===== config.mk =====
export PLATFORM = asap7
export DESIGN_NAME = pong_match_ctrl
export DESIGN_NICKNAME = d
export VERILOG_FILES = /design/src/rtl/pong_match_ctrl.sv
export SDC_FILE = /design/constraint.sdc
export NUM_CORES = 1
export LEC_CHECK = 0
export BUFFER_PORTS_ARGS = -buffer_cell BUFx2_ASAP7_75t_R
export CORE_MARGIN = 0.5
export CORE_UTILIZATION = 45
export CORNER = BC
export CTS_CLUSTER_DIAMETER = 20
export DETAILED_ROUTE_END_ITERATION = 16
export PLACE_DENSITY = 0.66
export SLEW_MARGIN = 10
export SYNTH_ARGS = -nofsm -noshare
export SYNTH_HDL_FRONTEND = slang
export SYNTH_SLANG_ARGS = --single-unit

===== constraint.sdc =====
# times in ps, capacitances in fF
create_clock -name clk -period 310 [get_ports clk]
set_clock_uncertainty 15 [all_clocks]
set_input_delay 62 -clock clk [delete_from_list [all_inputs] [get_ports clk]]
set_output_delay 62 -clock clk [all_outputs]
set_load 2 [all_outputs]

===== src/rtl/pong_match_ctrl.sv =====
// Match sequencer for pong: vsync frame ticks, round FSM, scores and ball-engine controls.
// Build option: define PONG_WIN_BY_TWO_EN to require a two-point lead to win (deuce play).
module pong_match_ctrl #(
    parameter int unsigned WIN_SCORE    = 11,
    parameter int unsigned SCORE_W      = 4,
    parameter int unsigned SERVE_FRAMES = 60,
    parameter int unsigned POINT_FRAMES = 90,
    parameter bit          VSYNC_POL    = 1'b0
) (
    input  logic               clk,
    input  logic               reset,
    input  logic               vsync,
    input  logic               start,
    input  logic               miss_left,
    input  logic               miss_right,
    output logic [2:0]         state,
    output logic               ball_reset,
    output logic               ball_run,
    output logic               serve_dir,
    output logic [SCORE_W-1:0] score1,
    output logic [SCORE_W-1:0] score2,
    output logic               game_over,
    output logic               winner
);

    localparam int unsigned MAX_FRAMES = (SERVE_FRAMES > POINT_FRAMES) ? SERVE_FRAMES : POINT_FRAMES;
    localparam int unsigned CNT_W      = $clog2(MAX_FRAMES + 1);

    localparam logic [CNT_W-1:0]   SERVE_CNT = CNT_W'(SERVE_FRAMES);
    localparam logic [CNT_W-1:0]   POINT_CNT = CNT_W'(POINT_FRAMES);
    localparam logic [SCORE_W:0]   WIN_TGT   = (SCORE_W+1)'(WIN_SCORE);
    localparam logic [SCORE_W-1:0] SCORE_SAT = '1;

    typedef enum logic [2:0] {
        ST_IDLE  = 3'd0,
        ST_SERVE = 3'd1,
        ST_PLAY  = 3'd2,
        ST_POINT = 3'd3,
        ST_OVER  = 3'd4
    } state_e;

    state_e             state_q;
    state_e             next_state;
    logic [CNT_W-1:0]   cnt_q;
    logic [CNT_W-1:0]   cnt_d;
    logic               vs_q;
    logic               vs_qq;
    logic               start_q;
    logic               frame_tick;
    logic               clear_scores;
    logic [SCORE_W-1:0] score1_d;
    logic [SCORE_W-1:0] score2_d;
    logic               serve_dir_d;
    logic               winner_d;
    logic               ball_reset_d;
    logic               ball_run_d;
    logic               game_over_d;

    // Saturating score increment.
    function automatic logic [SCORE_W-1:0] sat_inc(input logic [SCORE_W-1:0] s);
        return (s == SCORE_SAT) ? s : s + SCORE_W'(1);
    endfunction

    // True when player a has won against b; saturation always ends the match.
    function automatic logic wins(input logic [SCORE_W-1:0] a, input logic [SCORE_W-1:0] b);
        logic lead;
`ifdef PONG_WIN_BY_TWO_EN
        lead = ({1'b0, a} >= ({1'b0, b} + (SCORE_W+1)'(2)));
`else
        lead = (a > b);
`endif
        return ((({1'b0, a} >= WIN_TGT) && lead) || (a == SCORE_SAT));
    endfunction

    assign frame_tick = (vs_q == VSYNC_POL) && (vs_qq != VSYNC_POL);
    assign state      = state_q;

    // Next-state, counter, score and output decode.
    always_comb begin
        next_state   = state_q;
        cnt_d        = cnt_q;
        score1_d     = score1;
        score2_d     = score2;
        serve_dir_d  = serve_dir;
        winner_d     = winner;
        clear_scores = 1'b0;

        case (state_q)
            ST_IDLE: begin
                if (start) begin
                    next_state   = ST_SERVE;
                    clear_scores = 1'b1;
                end
            end
            ST_SERVE: begin
                if (cnt_q == SERVE_CNT) begin
                    next_state = ST_PLAY;
                end else if (frame_tick) begin
                    cnt_d = cnt_q + CNT_W'(1);
                end
            end
            ST_PLAY: begin
                if (miss_left && miss_right) begin
                    next_state = ST_SERVE;
                end else if (miss_left) begin
                    score2_d    = sat_inc(score2);
                    serve_dir_d = 1'b0;
                    next_state  = ST_POINT;
                end else if (miss_right) begin
                    score1_d    = sat_inc(score1);
                    serve_dir_d = 1'b1;
                    next_state  = ST_POINT;
                end
            end
            ST_POINT: begin
                if (cnt_q == POINT_CNT) begin
                    if (wins(score1, score2) || wins(score2, score1)) begin
                        next_state = ST_OVER;
                        winner_d   = (score2 > score1);
                    end else begin
                        next_state = ST_SERVE;
                    end
                end else if (frame_tick) begin
                    cnt_d = cnt_q + CNT_W'(1);
                end
            end
            ST_OVER: begin
                if (start && !start_q) begin
                    next_state   = ST_SERVE;
                    clear_scores = 1'b1;
                end
            end
            default: next_state = ST_IDLE;
        endcase

        if (clear_scores) begin
            score1_d = '0;
            score2_d = '0;
        end

        // Timed states always start counting from zero.
        if ((next_state != state_q) && ((next_state == ST_SERVE) || (next_state == ST_POINT))) begin
            cnt_d = '0;
        end

        ball_reset_d = (next_state == ST_SERVE) && (state_q != ST_SERVE);
        ball_run_d   = (next_state == ST_PLAY);
        game_over_d  = (next_state == ST_OVER);
    end

    // State and registered outputs.
    always_ff @(posedge clk or posedge reset) begin
        if (reset) begin
            state_q    <= ST_IDLE;
            cnt_q      <= '0;
            vs_q       <= ~VSYNC_POL;
            vs_qq      <= ~VSYNC_POL;
            start_q    <= 1'b0;
            score1     <= '0;
            score2     <= '0;
            serve_dir  <= 1'b1;
            winner     <= 1'b0;
            ball_reset <= 1'b0;
            ball_run   <= 1'b0;
            game_over  <= 1'b0;
        end else begin
            state_q    <= next_state;
            cnt_q      <= cnt_d;
            vs_q       <= vsync;
            vs_qq      <= vs_q;
            start_q    <= start;
            score1     <= score1_d;
            score2     <= score2_d;
            serve_dir  <= serve_dir_d;
            winner     <= winner_d;
            ball_reset <= ball_reset_d;
            ball_run   <= ball_run_d;
            game_over  <= game_over_d;
        end
    end

endmodule


### Word level (Yosys, flattened, before mapping)

Cells that the tools add are included.

| storage, ports and cells | value |
|---|---|
| register bits after elaboration | 26 |
| bits of input ports | 6 |
| output and inout port bits | 16 |
| word-level logic and storage cells | 94 |

| cells by class | value |
|---|---|
| add/sub/neg operators | 3 |
| order comparisons | 4 |
| eq/ne operators | 20 |
| muxes and demuxes | 30 |
| bitwise gates (word level) | 2 |
| reduce and logical (&&, ||, !) cells | 23 |

Operators with widths:

| kind | number |
|---|---|
| $mux 4 | 11 |
| $mux 7 | 4 |
| $mux 3 | 8 |
| $pmux 3 s5 | 1 |
| $pmux 7 s2 | 1 |
| $eq 3x2->1 const B | 4 |
| $reduce_and 3->1 | 3 |
| $add 4x1->4 const B | 2 |
| $eq 4x4->1 const B | 2 |
| $ge 4x4->1 const B | 2 |
| $gt 4x4->1 | 2 |
| $reduce_bool 2->1 | 4 |
| $add 7x1->7 const B | 1 |
| $eq 7x6->1 const B | 1 |
| $eq 7x7->1 const B | 1 |
| $logic_and 1x1->1 | 7 |
| $eq 3x1->1 const B | 2 |
| $eq 3x3->1 const B | 2 |
| $ne 2x2->1 const B | 3 |
| $ne 3x3->1 const B | 2 |
| $reduce_and 5->1 | 1 |
| $logic_or 1x1->1 | 4 |
| $mux 1 | 4 |
| $reduce_and 4->1 | 1 |
| other kinds (8) | 9 |

### Depth between registers and ports, before layout

Gate-level depths: netlist (run 1).

| depth | value |
|---|---|
| depth after elaboration | 12 |
| depth in mapped cells | 8 |
| gate-level depth less buffers | 7 |

### Least setup slack after synthesis (run 1)

Ideal clock, no wire load.

| timing path | value |
|---|---|
| path kind | register to register |
| start point | register, netlist name game_over |
| end point | register cnt_q[6] |
| library setup time | 14.5 ps |
| arrival time | 222.6 ps |
| data required time | 280.5 ps |
| slack | 57.8 ps |
| cell stages (with the launch flop) | 8 |
| buffers on the path | 0 |
| clock period less this slack | 252.2 ps |
| path through | DFFASRHQNx1 -> INVx4 -> OR4x1 -> OR2x2 -> OR3x2 -> OR4x1 -> XOR2x2 -> AND2x4 |

RTL lines:

| what | RTL line | source |
|---|---|---|
| end signal, assigned | 168 | `cnt_q <= cnt_d;` |
| end, declared | 44 | `logic [CNT_W-1:0] cnt_q;` |

==> insert_results.sql, run 1 <==
INSERT INTO impl_metrics (metric_group, metric, value, unit) VALUES
('min_path', 'hold_path.startpoint', 'vsync', ''),
('synthesis', 'post_synth_xor_area_fraction', '6.42', '%'),
('sta', 'fmax', '3.82', 'GHz'),
('worst_setup_path', 'critical_path_required', '319', 'ps'),
('place', 'gp_congestion', '0.520', ''),
('clocking', 'cts-hold-fix-buffers', '0', ''),
('layout', 'final-seq-area', '9.48', 'um^2'),
('floorplanning', 'fp-row-count', '26', ''),
('route', 'm4_length', '23', 'um'),
('worst_setup_path', 'worst-endpoint-arrival', '271', 'ps'),
('power', 'worst_case_vdd_ir_drop', '2180', 'uV'),
('clocking', 'cts_resized', '0', ''),
('route', 'detail_routed_net_length_per_standard_cell', '1.49', 'um'),
('clocking', 'tritoncts', 'done', ''),
('outcome', 'status', 'finished clean', ''),
('floorplanning', 'initial_utilization', '45.7', '%'),
('floorplanning', 'die_area', '65.1', 'um^2'),
('sta', 'fin_worst_hold_slack', '6.64', 'ps'),
('global_routing', 'grt_pass1_wl', '627', 'um'),
('sta', 'min_clock_period_post_route', '262', 'ps'),
('worst_setup_path', 'crit_type', 'register to register', ''),
('clocking', 'worstSkewPairLatency', '37', 'ps'),
('layout', 'antenna-diode-count', '0', ''),
('route', 'wirelength_m2', '156', 'um'),
('clocking', 'cts_root_buf', 'BUFx2', ''),
('clocking', 'htree_num_levels', '1', ''),
('place', 'dpl-instance-area', '25.9', 'um^2'),
('sta', 'layout_worst_path_cycle_share', '84.5', '%'),
('worst_setup_path', 'crit_path_frequent_cell', 'OR4x1', ''),
('place', 'dp.final_hpwl', '309', 'um'),
('layout', 'stdcell_count', '256', ''),
('worst_setup_path', 'crit_path_end_kind', 'register', ''),
('global_routing', 'global_route.overflow_total', '0', ''),
('synthesis', 'netlist_area', '22.5', 'um^2'),
('power', 'p_per_area', '9470', 'nW/um^2'),
('route', 'drt-initial-drc-count', '27', ''),
('layout', 'signed_area_change_from_the_synthesized_netlist_to_the_final_layout', '16.5', '%'),
('place', 'placedCellCount', '252', ''),
('sta', 'fin_hold_viols', '0', ''),
('worst_setup_path', 'timing.critical_path.fanout_max', '7', ''),
('floorplanning', 'core_region_area', '49.3', 'um^2'),
('route', 'wl_m3', '191', 'um'),
('place', 'port_buffers', '21', ''),
('sta', 'finalSetupTns', '0', 'ps'),
('synthesis', 'sequential_fraction_of_the_synthesis_area', '42.1', '%'),
('layout', 'multiInputGateArea', '11.0', 'um^2'),
('floorplanning', 'i_o_pins', '22', ''),
('synthesis', 'area_fraction_in_and_or_nand_and_nor_cells_after_synthesis', '25.9', '%'),
('power', 'power.static_leakage', '13.1', 'nW'),
('synthesis', 'synth_ff_type', 'DFFASRHQNx1', ''),
('synthesis', 'synth_seq_cells', '25', ''),
('floorplanning', 'fp.dieH', '8.07', 'um'),
('worst_setup_path', 'critical_path.slowest_cell', 'DFFASRHQNx1', ''),
('layout', 'num-nets-final', '211', ''),
('clocking', 'cts.reportedPaths.clkPinSlew', '29', 'ps'),
('synthesis', 'synth_comb_area_leader', 'simple AND/OR/NAND/NOR gates', ''),
('synthesis', 'post_synthesis_adder_cell_area_fraction', '0', '%'),
('layout', 'post_route_cells_drive_above_1_share', '35.3', '%'),
('global_routing', 'number_of_global_route_vias_before_repair', '1410', ''),
('route', 'drt-total-wl', '381', 'um'),
('route', 'detailedRoute.firstPassIterationCount', '4', ''),
('sta', 'worst_slew_pin_slew', '107', 'ps'),
('route', 'vias_per_std_cell', '6.24', ''),
('clocking', 'clockBufferDepth', '2', ''),
('synthesis', 'postSynth.asyncResetShare', '100', '%'),
('sta', 'maxSlewViolCount', '0', ''),
('sta', 'worst_slew_margin_rel', '66.4', '%'),
('worst_setup_path', 'timing.rr.start', 'game_over', ''),
('worst_setup_path', 'cp_slowest_stage_delay', '64', 'ps'),
('clocking', 'cts_sinks', '25', ''),
('clocking', 'cts_post_setup_buffers_inserted', '0', '');
[Yosys cell counts, types with 5 or more instances]
cell         count  area share [%]
OA211x2          5             2.6
AND3x1          11             4.3
INVx1           17             3.3
AND2x2           6             2.3
NAND2x1         10             3.9
OR3x1           13             5.1
XNOR2x2          6             4.3
DFFASRHQNx1     25              42
OA21x2          13             5.9
NOR2x1           6             2.3
INVx2            5             1.3
OAI21x1          5             2.6
AO21x1           6             2.3
[registers in the layout (all words and copies together) (netlist names)]
register	count
score2	4
winner	1
serve_dir	1
ball_run	1
vs_qq	1
ball_reset	1
game_over	1
vs_q	1
score1	4
state	2
start_q	1
cnt_q	7
[final cells by class]
cell class,count,share of cell area [%]
flip-flops and latches,25,36.2
multi-input cells,104,42.0
clock buffers,4,1.11
repair buffers,22,6.18
tie cells,25,4.17
well taps,52,5.79
inverters,24,4.56
[report_power, final]
| part | total (W) | switching [W] | leakage [nW] | internal [W] |
|---|---|---|---|---|
| Sequential | 0.000125 | 0.0000237 | 2.66 | 0.000101 |
| Clock | 0.0000529 | 0.0000355 | 0.174 | 0.0000174 |
| Combinational | 0.0000706 | 0.0000305 | 10.3 | 0.0000401 |
| Total | 0.000248 | 0.0000897 | 13.1 | 0.000158 |
[metal layers]
layer	track usage, %	part of all wire [%]	vias to the layer above
M7	0	0	-
M6	0	0	0
M5	1.92	2.4	0
M4	1.64	6.0	16
M3	14.5	50	82
M2	17.7	41	895
M1	-	-	604
[stage by stage]
step                      worst slack (ps)  utilization [%]
final                                 48.0             53.2
after global routing                  42.6             53.2
after CTS                             48.8             53.2
after detailed placement              53.0             52.6
after global placement                55.8             52.6
after floorplan                       57.8                -
[critical path, delay by kind of cell, from the launching register on]
family                    cells  cell delay (ps)
and+or+nand+nor               5              132
DFF                           1               64
buffers and inverters         1               11
xor gates and xnor gates      1               27
[kinds of logic after synthesis]
| family | after synthesis |
|---|---|
| compound gates | 33 |
| buf+inv | 32 |
| simple gates | 62 |
| other cells | 1 |
| flops | 25 |
| xor+xnor | 9 |
[placed cells by master, fill, tap and decap left out, drive strengths merged, types with 2 or more instances in the layout]
master     instances
INV               24
TIEHI             25
OAI21              5
OA211              5
XOR2               3
AND3              11
AND5               2
OR3               14
NAND2             10
OA21              13
OR2                2
AO21               6
NOR2               6
DFFASRHQN         25
AND4               4
BUF               26
XNOR2              6
OR4                4
AND2               7
[worst paths after layout]
path / end / slack [ps] / cells after the start
worst max register to register: cnt_q[6] / 48 / 7
min in group asynchronous: score2[2] / 29 / 2
max in group asynchronous: cnt_q[6] / 191 / 3
worst min-delay path: vs_q / 7 / 1
worst min register to register: vs_qq / 18 / 1
worst max-delay path: cnt_q[6] / 48 / 7
Note: power is estimated with default switching activity, not from simulation.
==> run 2, diff against run 1 <==
--- a/config.mk
+++ b/config.mk
@@ -11,7 +11,7 @@
 export CORNER = BC
 export CTS_CLUSTER_DIAMETER = 20
 export DETAILED_ROUTE_END_ITERATION = 16
-export PLACE_DENSITY = 0.66
+export PLACE_DENSITY = 0.69
 export SLEW_MARGIN = 10
 export SYNTH_ARGS = -nofsm -noshare
 export SYNTH_HDL_FRONTEND = slang
==> constraint.sdc (replaced) <==
# times in ps, capacitances in fF
create_clock -name clk -period 240 [get_ports clk]
set_clock_uncertainty 15 [all_clocks]
set_input_delay 48 -clock clk [delete_from_list [all_inputs] [get_ports clk]]
set_output_delay 48 -clock clk [all_outputs]
set_load 2 [all_outputs]
==> run 2 against run 1 <==
Net effect:
- die area is the same
- first-iteration DRC count down 48%
- utilization is 4.4 points higher
- count of clock-buffer cells in the layout unchanged
- sequential cell count did not move
==> insert_results.sql, run 2 (synthesized netlist as in run 1, its figures left out) <==
INSERT INTO impl_metrics (metric_group, metric, value, unit) VALUES
('worst_setup_path', 'start_kind', 'register', ''),
('global_routing', 'global_route.usage.total', '8.17', '%'),
('clocking', 'cts_resized', '0', ''),
('worst_setup_path', 'crit_path_end_kind', 'register', ''),
('route', 'final_antenna_net_count', '0', ''),
('route', 'drt-initial-drc-count', '14', ''),
('layout', 'stdcell_count', '279', ''),
('layout', 'finalCoreUtilization', '57.6', '%'),
('sta', 'fin_hold_viols', '0', ''),
('layout', 'num-nets-final', '234', ''),
('layout', 'antenna-diode-count', '0', ''),
('sta', 'rsz0062_at_grt', 'false', ''),
('outcome', 'status', 'finished clean', ''),
('route', 'vias_per_std_cell', '6.07', ''),
('sta', 'fin_worst_hold_slack', '9.03', 'ps'),
('worst_setup_path', 'worst-endpoint-arrival', '244', 'ps'),
('layout', 'fillerInstances', '263', ''),
('route', 'wl_m3', '206', 'um'),
('floorplanning', 'fp-row-count', '26', ''),
('power', 'worst_case_vdd_ir_drop', '2730', 'uV'),
('floorplanning', 'die_area', '65.1', 'um^2'),
('clocking', 'htree_num_levels', '1', ''),
('layout', 'most_frequent_cells_in_the_layout', 'BUFx2, DFFASRHQNx1, TIEHIx1', ''),
('sta', 'maxSlewViolCount', '0', ''),
('power', 'p_per_area', '12600', 'nW/um^2'),
('sta', 'setup_viol', '0', ''),
('layout', 'signed_area_change_from_the_synthesized_netlist_to_the_final_layout', '26.2', '%'),
('clocking', 'cts_root_buf', 'BUFx2', ''),
('worst_setup_path', 'critical_path_required', '250', 'ps'),
('floorplanning', 'fp.dieH', '8.07', 'um'),
('clocking', 'cts_inserted_buffers', '3', ''),
('route', 'drt-total-wl', '415', 'um'),
('floorplanning', 'i_o_pins', '22', ''),
('clocking', 'cts.reportedPaths.clkPinSlew', '32', 'ps'),
('layout', 'top_register_by_number_of_flip_flops', 'cnt_q', ''),
('sta', 'worst_slew_margin_rel', '57.9', '%'),
('min_path', 'hold_path.startpoint', 'start', ''),
('power', 'power.static_leakage', '16.1', 'nW'),
('floorplanning', 'die_w', '8.07', 'um'),
('place', 'placedCellCount', '271', ''),
('clocking', 'clockBufferDepth', '2', ''),
('sta', 'fmax', '4.28', 'GHz'),
('route', 'wirelength_m2', '164', 'um'),
('floorplanning', 'initial_utilization', '45.7', '%'),
('layout', 'layout_commonest_cell', 'BUFx2', ''),
('global_routing', 'number_of_global_route_vias_before_repair', '1472', ''),
('worst_setup_path', 'critical_path.startpoint', 'score2[0]', ''),
('route', 'drc', '0', ''),
('route', 'detail_routed_net_length_per_standard_cell', '1.49', 'um'),
('layout', 'top_regs', 'cnt_q (7), score1 (4), score2 (4)', ''),
('place', 'port_buffers', '21', ''),
('clocking', 'tritoncts', 'done', ''),
('clocking', 'worstSkewPairLatency', '38', 'ps'),
('route', 'm4_length', '33', 'um'),
('sta', 'min_clock_period_post_route', '234', 'ps'),
('sta', 'worst_slew_pin_slew', '135', 'ps'),
('global_routing', 'largest_net_degree_at_the_start_of_global_routing', '21', ''),
('floorplanning', 'core_region_area', '49.3', 'um^2'),
('sta', 'layout_worst_path_cycle_share', '97.4', '%'),
('run', 'maxCapViolCount', '0', ''),
('worst_setup_path', 'timing.rr.start', 'score2[0]', ''),
('layout', 'largest_register_ff_count', '7', ''),
('route', 'vias', '1693', ''),
('min_path', 'min_path_type', 'input pin to register', ''),
('global_routing', 'grt_pass1_wl', '676', 'um'),
('worst_setup_path', 'crit_type', 'register to register', ''),
('route', 'route.top_layer_used', 'M5', ''),
('route', 'detailedRoute.firstPassIterationCount', '2', ''),
('global_routing', 'global_route.overflow_total', '0', ''),
('place', 'dp.final_hpwl', '337', 'um'),
('worst_setup_path', 'timing.critical_path.fanout_max', '5', ''),
('place', 'gp_congestion', '0.561', ''),
('layout', 'post_route_cells_drive_above_1_share', '42.3', '%'),
('clocking', 'cts_sinks', '25', '');
run 2: cell count changes in the layout (fill, tap and decap cells not counted):
| cell | delta |
|---|---|
| BUFx12 | +1 |
| BUFx2 | +2 |
| BUFx3 | +20 |
| NAND2x2 | +1 |
| NAND2x1 | -1 |
run 2: final timing paths:
check	to	slack, ps	cells past startpoint
setup reg to reg	winner	6	7
max in group asynchronous	state[0]	129	3
min in group asynchronous	score1[1]	21	2
setup / recovery	winner	6	7
hold reg to reg	vs_qq	17	1
hold / removal	start_q	9	2
run 2: what timing repair did:
action / 4_1_cts / 5_1_grt
setup buffers: 0 / 1
hold endpoints to repair: 2 / 1
setup endpoints to repair: 0 / 3
hold buffers: 2 / 1
run 2: final cells by class:
| type | count | area (um^2) | share of cell area (%) |
|---|---|---|---|
| Tie cell | 25 | 1.09 | 3.85 |
| Multi-Input combinational cell | 104 | 11.1 | 39.0 |
| Clock buffer | 4 | 0.452 | 1.59 |
| Tap cell | 52 | 1.52 | 5.34 |
| Sequential cell | 25 | 9.48 | 33.4 |
| Timing Repair Buffer | 45 | 3.59 | 12.6 |
| Inverter | 24 | 1.20 | 4.21 |
run 2: per-stage QoR:
step | area (um^2) | setup slack (ps) | setup TNS [ps] | power [W]
finish | 28.4 | 6.14 | 0 | 0.000357
global route | 28.4 | 1.56 | 0 | 0.000370
CTS | 28.2 | 3.62 | 0 | 0.000359
detailed placement | 27.6 | 8.18 | 0 | 0.000265
global placement | 27.6 | 12.2 | 0 | 0.000263
floorplan | 23.6 | -5.02 | -5.02 | 0.000244
run 2: report_power, final:
group	switching, W	internal [W]	total (W)
clock network	0.0000479	0.0000455	0.0000935
logic	0.0000457	0.0000602	0.000106
registers	0.0000269	0.000130	0.000157
run 2: worst max-delay path, cell delays in order (launching register included):
cell and delay (ps):
DFFASRHQNx1 63, INVx3 9, OR3x1 22, OA211x2 26, OA21x2 18, AO221x2 32, NAND2x1 17, OA21x2 18
run 2: per-layer routing:
metal | global-route usage, % | up-vias
M5 | 2.18 | 0
M1 | - | 650
M2 | 19.6 | 928
M3 | 16.2 | 97
M6 | 0 | 0
M4 | 1.83 | 18
M7 | 0 | -
==> run 3, diff against run 2 <==
--- a/config.mk
+++ b/config.mk
@@ -12,6 +12,7 @@
 export CTS_CLUSTER_DIAMETER = 20
 export DETAILED_ROUTE_END_ITERATION = 16
 export PLACE_DENSITY = 0.69
+export RECOVER_POWER = 100
 export SLEW_MARGIN = 10
 export SYNTH_ARGS = -nofsm -noshare
 export SYNTH_HDL_FRONTEND = slang
==> run 3 against run 2 <==
Net effect:
- setup slack worse by 1.0 ps
- non-clock buffer count stayed put
- global-route usage stayed put
- wire length is 0.24% lower
- count of clock-buffer cells in the layout stayed put
==> insert_results.sql, run 3 (synthesized netlist as in run 1, its figures left out) <==
INSERT INTO impl_metrics (metric_group, metric, value, unit) VALUES
('layout', 'post_route_cells_drive_above_1_share', '42.3', '%'),
('route', 'detailedRoute.firstPassIterationCount', '2', ''),
('layout', 'top_regs', 'cnt_q (7), score1 (4), score2 (4)', ''),
('sta', 'fmax', '4.26', 'GHz'),
('place', 'port_buffers', '21', ''),
('floorplanning', 'fp.dieH', '8.07', 'um'),
('clocking', 'cts_sinks', '25', ''),
('sta', 'rsz0062_at_grt', 'false', ''),
('power', 'worst_case_vdd_ir_drop', '2730', 'uV'),
('clocking', 'tritoncts', 'done', ''),
('layout', 'signed_area_change_from_the_synthesized_netlist_to_the_final_layout', '25.5', '%'),
('floorplanning', 'fp-row-count', '26', ''),
('worst_setup_path', 'critical_path_required', '250', 'ps'),
('place', 'placement.setup.worst_slack', '8.18', 'ps'),
('sta', 'fin_hold_viols', '0', ''),
('clocking', 'htree_num_levels', '1', ''),
('clocking', 'clockBufferDepth', '2', ''),
('floorplanning', 'initial_utilization', '45.7', '%'),
('worst_setup_path', 'start_kind', 'register', ''),
('floorplanning', 'die_w', '8.07', 'um'),
('worst_setup_path', 'worst-endpoint-arrival', '245', 'ps'),
('layout', 'antenna-diode-count', '0', ''),
('layout', 'largest_register_ff_count', '7', ''),
('clocking', 'cts_root_buf', 'BUFx2', ''),
('outcome', 'status', 'finished clean', ''),
('place', 'gp_congestion', '0.561', ''),
('global_routing', 'number_of_global_route_vias_before_repair', '1472', ''),
('sta', 'worst_slew_margin_rel', '58.1', '%'),
('route', 'drc', '0', ''),
('layout', 'fillerInstances', '270', ''),
('sta', 'layout_worst_path_cycle_share', '97.9', '%'),
('route', 'drt-total-wl', '414', 'um'),
('route', 'wirelength_m2', '162', 'um'),
('sta', 'worst_slew_pin_slew', '134', 'ps'),
('route', 'vias_per_std_cell', '6.13', ''),
('layout', 'num-nets-final', '234', ''),
('layout', 'most_frequent_cells_in_the_layout', 'BUFx2, DFFASRHQNx1, TIEHIx1', ''),
('place', 'dp.final_hpwl', '337', 'um'),
('layout', 'top_register_by_number_of_flip_flops', 'cnt_q', ''),
('sta', 'maxSlewViolCount', '0', ''),
('floorplanning', 'die_area', '65.1', 'um^2'),
('global_routing', 'largest_net_degree_at_the_start_of_global_routing', '21', ''),
('layout', 'finalCoreUtilization', '57.3', '%'),
('sta', 'min_clock_period_post_route', '235', 'ps'),
('clocking', 'cts.reportedPaths.clkPinSlew', '32', 'ps'),
('sta', 'finalSetupTns', '0', 'ps'),
('sta', 'timing.final.ws_setup', '5.13', 'ps'),
('run', 'maxCapViolCount', '0', ''),
('power', 'p_per_area', '12600', 'nW/um^2'),
('route', 'vias', '1710', ''),
('worst_setup_path', 'crit_path_end_kind', 'register', ''),
('clocking', 'worstSkewPairLatency', '37', 'ps'),
('route', 'detail_routed_net_length_per_standard_cell', '1.48', 'um'),
('floorplanning', 'i_o_pins', '22', ''),
('min_path', 'min_path_type', 'input pin to register', ''),
('global_routing', 'global_route.usage.total', '8.17', '%'),
('route', 'drt-initial-drc-count', '7', ''),
('global_routing', 'global_route.overflow_total', '0', ''),
('worst_setup_path', 'worst-r2r-setup-slack', '5', 'ps'),
('sta', 'setup_viol', '0', ''),
('route', 'wl_m3', '205', 'um'),
('route', 'm4_length', '35', 'um'),
('worst_setup_path', 'crit_type', 'register to register', ''),
('worst_setup_path', 'timing.critical_path.fanout_max', '5', ''),
('route', 'final_antenna_net_count', '0', ''),
('floorplanning', 'core_region_area', '49.3', 'um^2'),
('layout', 'layout_commonest_cell', 'BUFx2', ''),
('global_routing', 'grt_pass1_wl', '676', 'um'),
('power', 'power.static_leakage', '15.7', 'nW'),
('clocking', 'cts_inserted_buffers', '3', '');
run 3: area by class of cell:
class	instances	area [um^2]	share of cell area, %
inverter	24	1.20	4.23
clock buffer	4	0.452	1.60
timing repair buffer	45	3.44	12.2
multi-input combinational	104	11.1	39.2
sequential	25	9.48	33.6
tie	25	1.09	3.87
tap	52	1.52	5.37
run 3: layer usage:
| layer | part of all wire [%] | GRT usage (%) |
|---|---|---|
| M2 | 39 | 19.6 |
| M3 | 50 | 16.2 |
| M4 | 8.5 | 1.83 |
| M5 | 2.4 | 2.18 |
| M6 | 0 | 0 |
| M7 | 0 | 0 |
run 3: worst max-delay path: stages, from the launching register on:
cell and delay, ps:
DFFASRHQNx1 58, INVx4 8, BUFx2 18, OR3x1 22, OA21x2 22, OA211x2 19, OA21x2 16, OA31x2 24
AND3x1 20
run 3: worst paths after layout:
check                                from   endpoint  cells after the start
worst max-delay path            game_over   cnt_q[4]                      8
worst min-delay path                start    start_q                      2
worst max register to register  game_over   cnt_q[4]                      8
worst min register to register       vs_q      vs_qq                      1
max in group asynchronous           reset   state[0]                      3
min in group asynchronous           reset  score1[1]                      2
run 3: power breakdown:
group	internal, W	leakage (nW)	switching, W
combinational	0.0000589	12.7	0.0000455
clock	0.0000456	0.359	0.0000481
sequential	0.000130	2.66	0.0000268
run 3: through the flow:
step,std cells,power [W],hold WS (ps),cell area (um^2)
floorplan,186,0.000244,17.2,23.6
global placement,271,0.000263,18.1,27.6
detailed placement,271,0.000265,18.6,27.6
CTS,277,0.000359,2.19,28.2
global route,279,0.000368,6.10,28.2
finish,279,0.000355,8.66,28.2
run 3: timing repair:
item	4_1_cts	5_1_grt
resized for setup	0	0
hold endpoints to repair	2	1
setup buffers	0	1
hold buffers	2	1
endpoints found under the setup margin	0	3
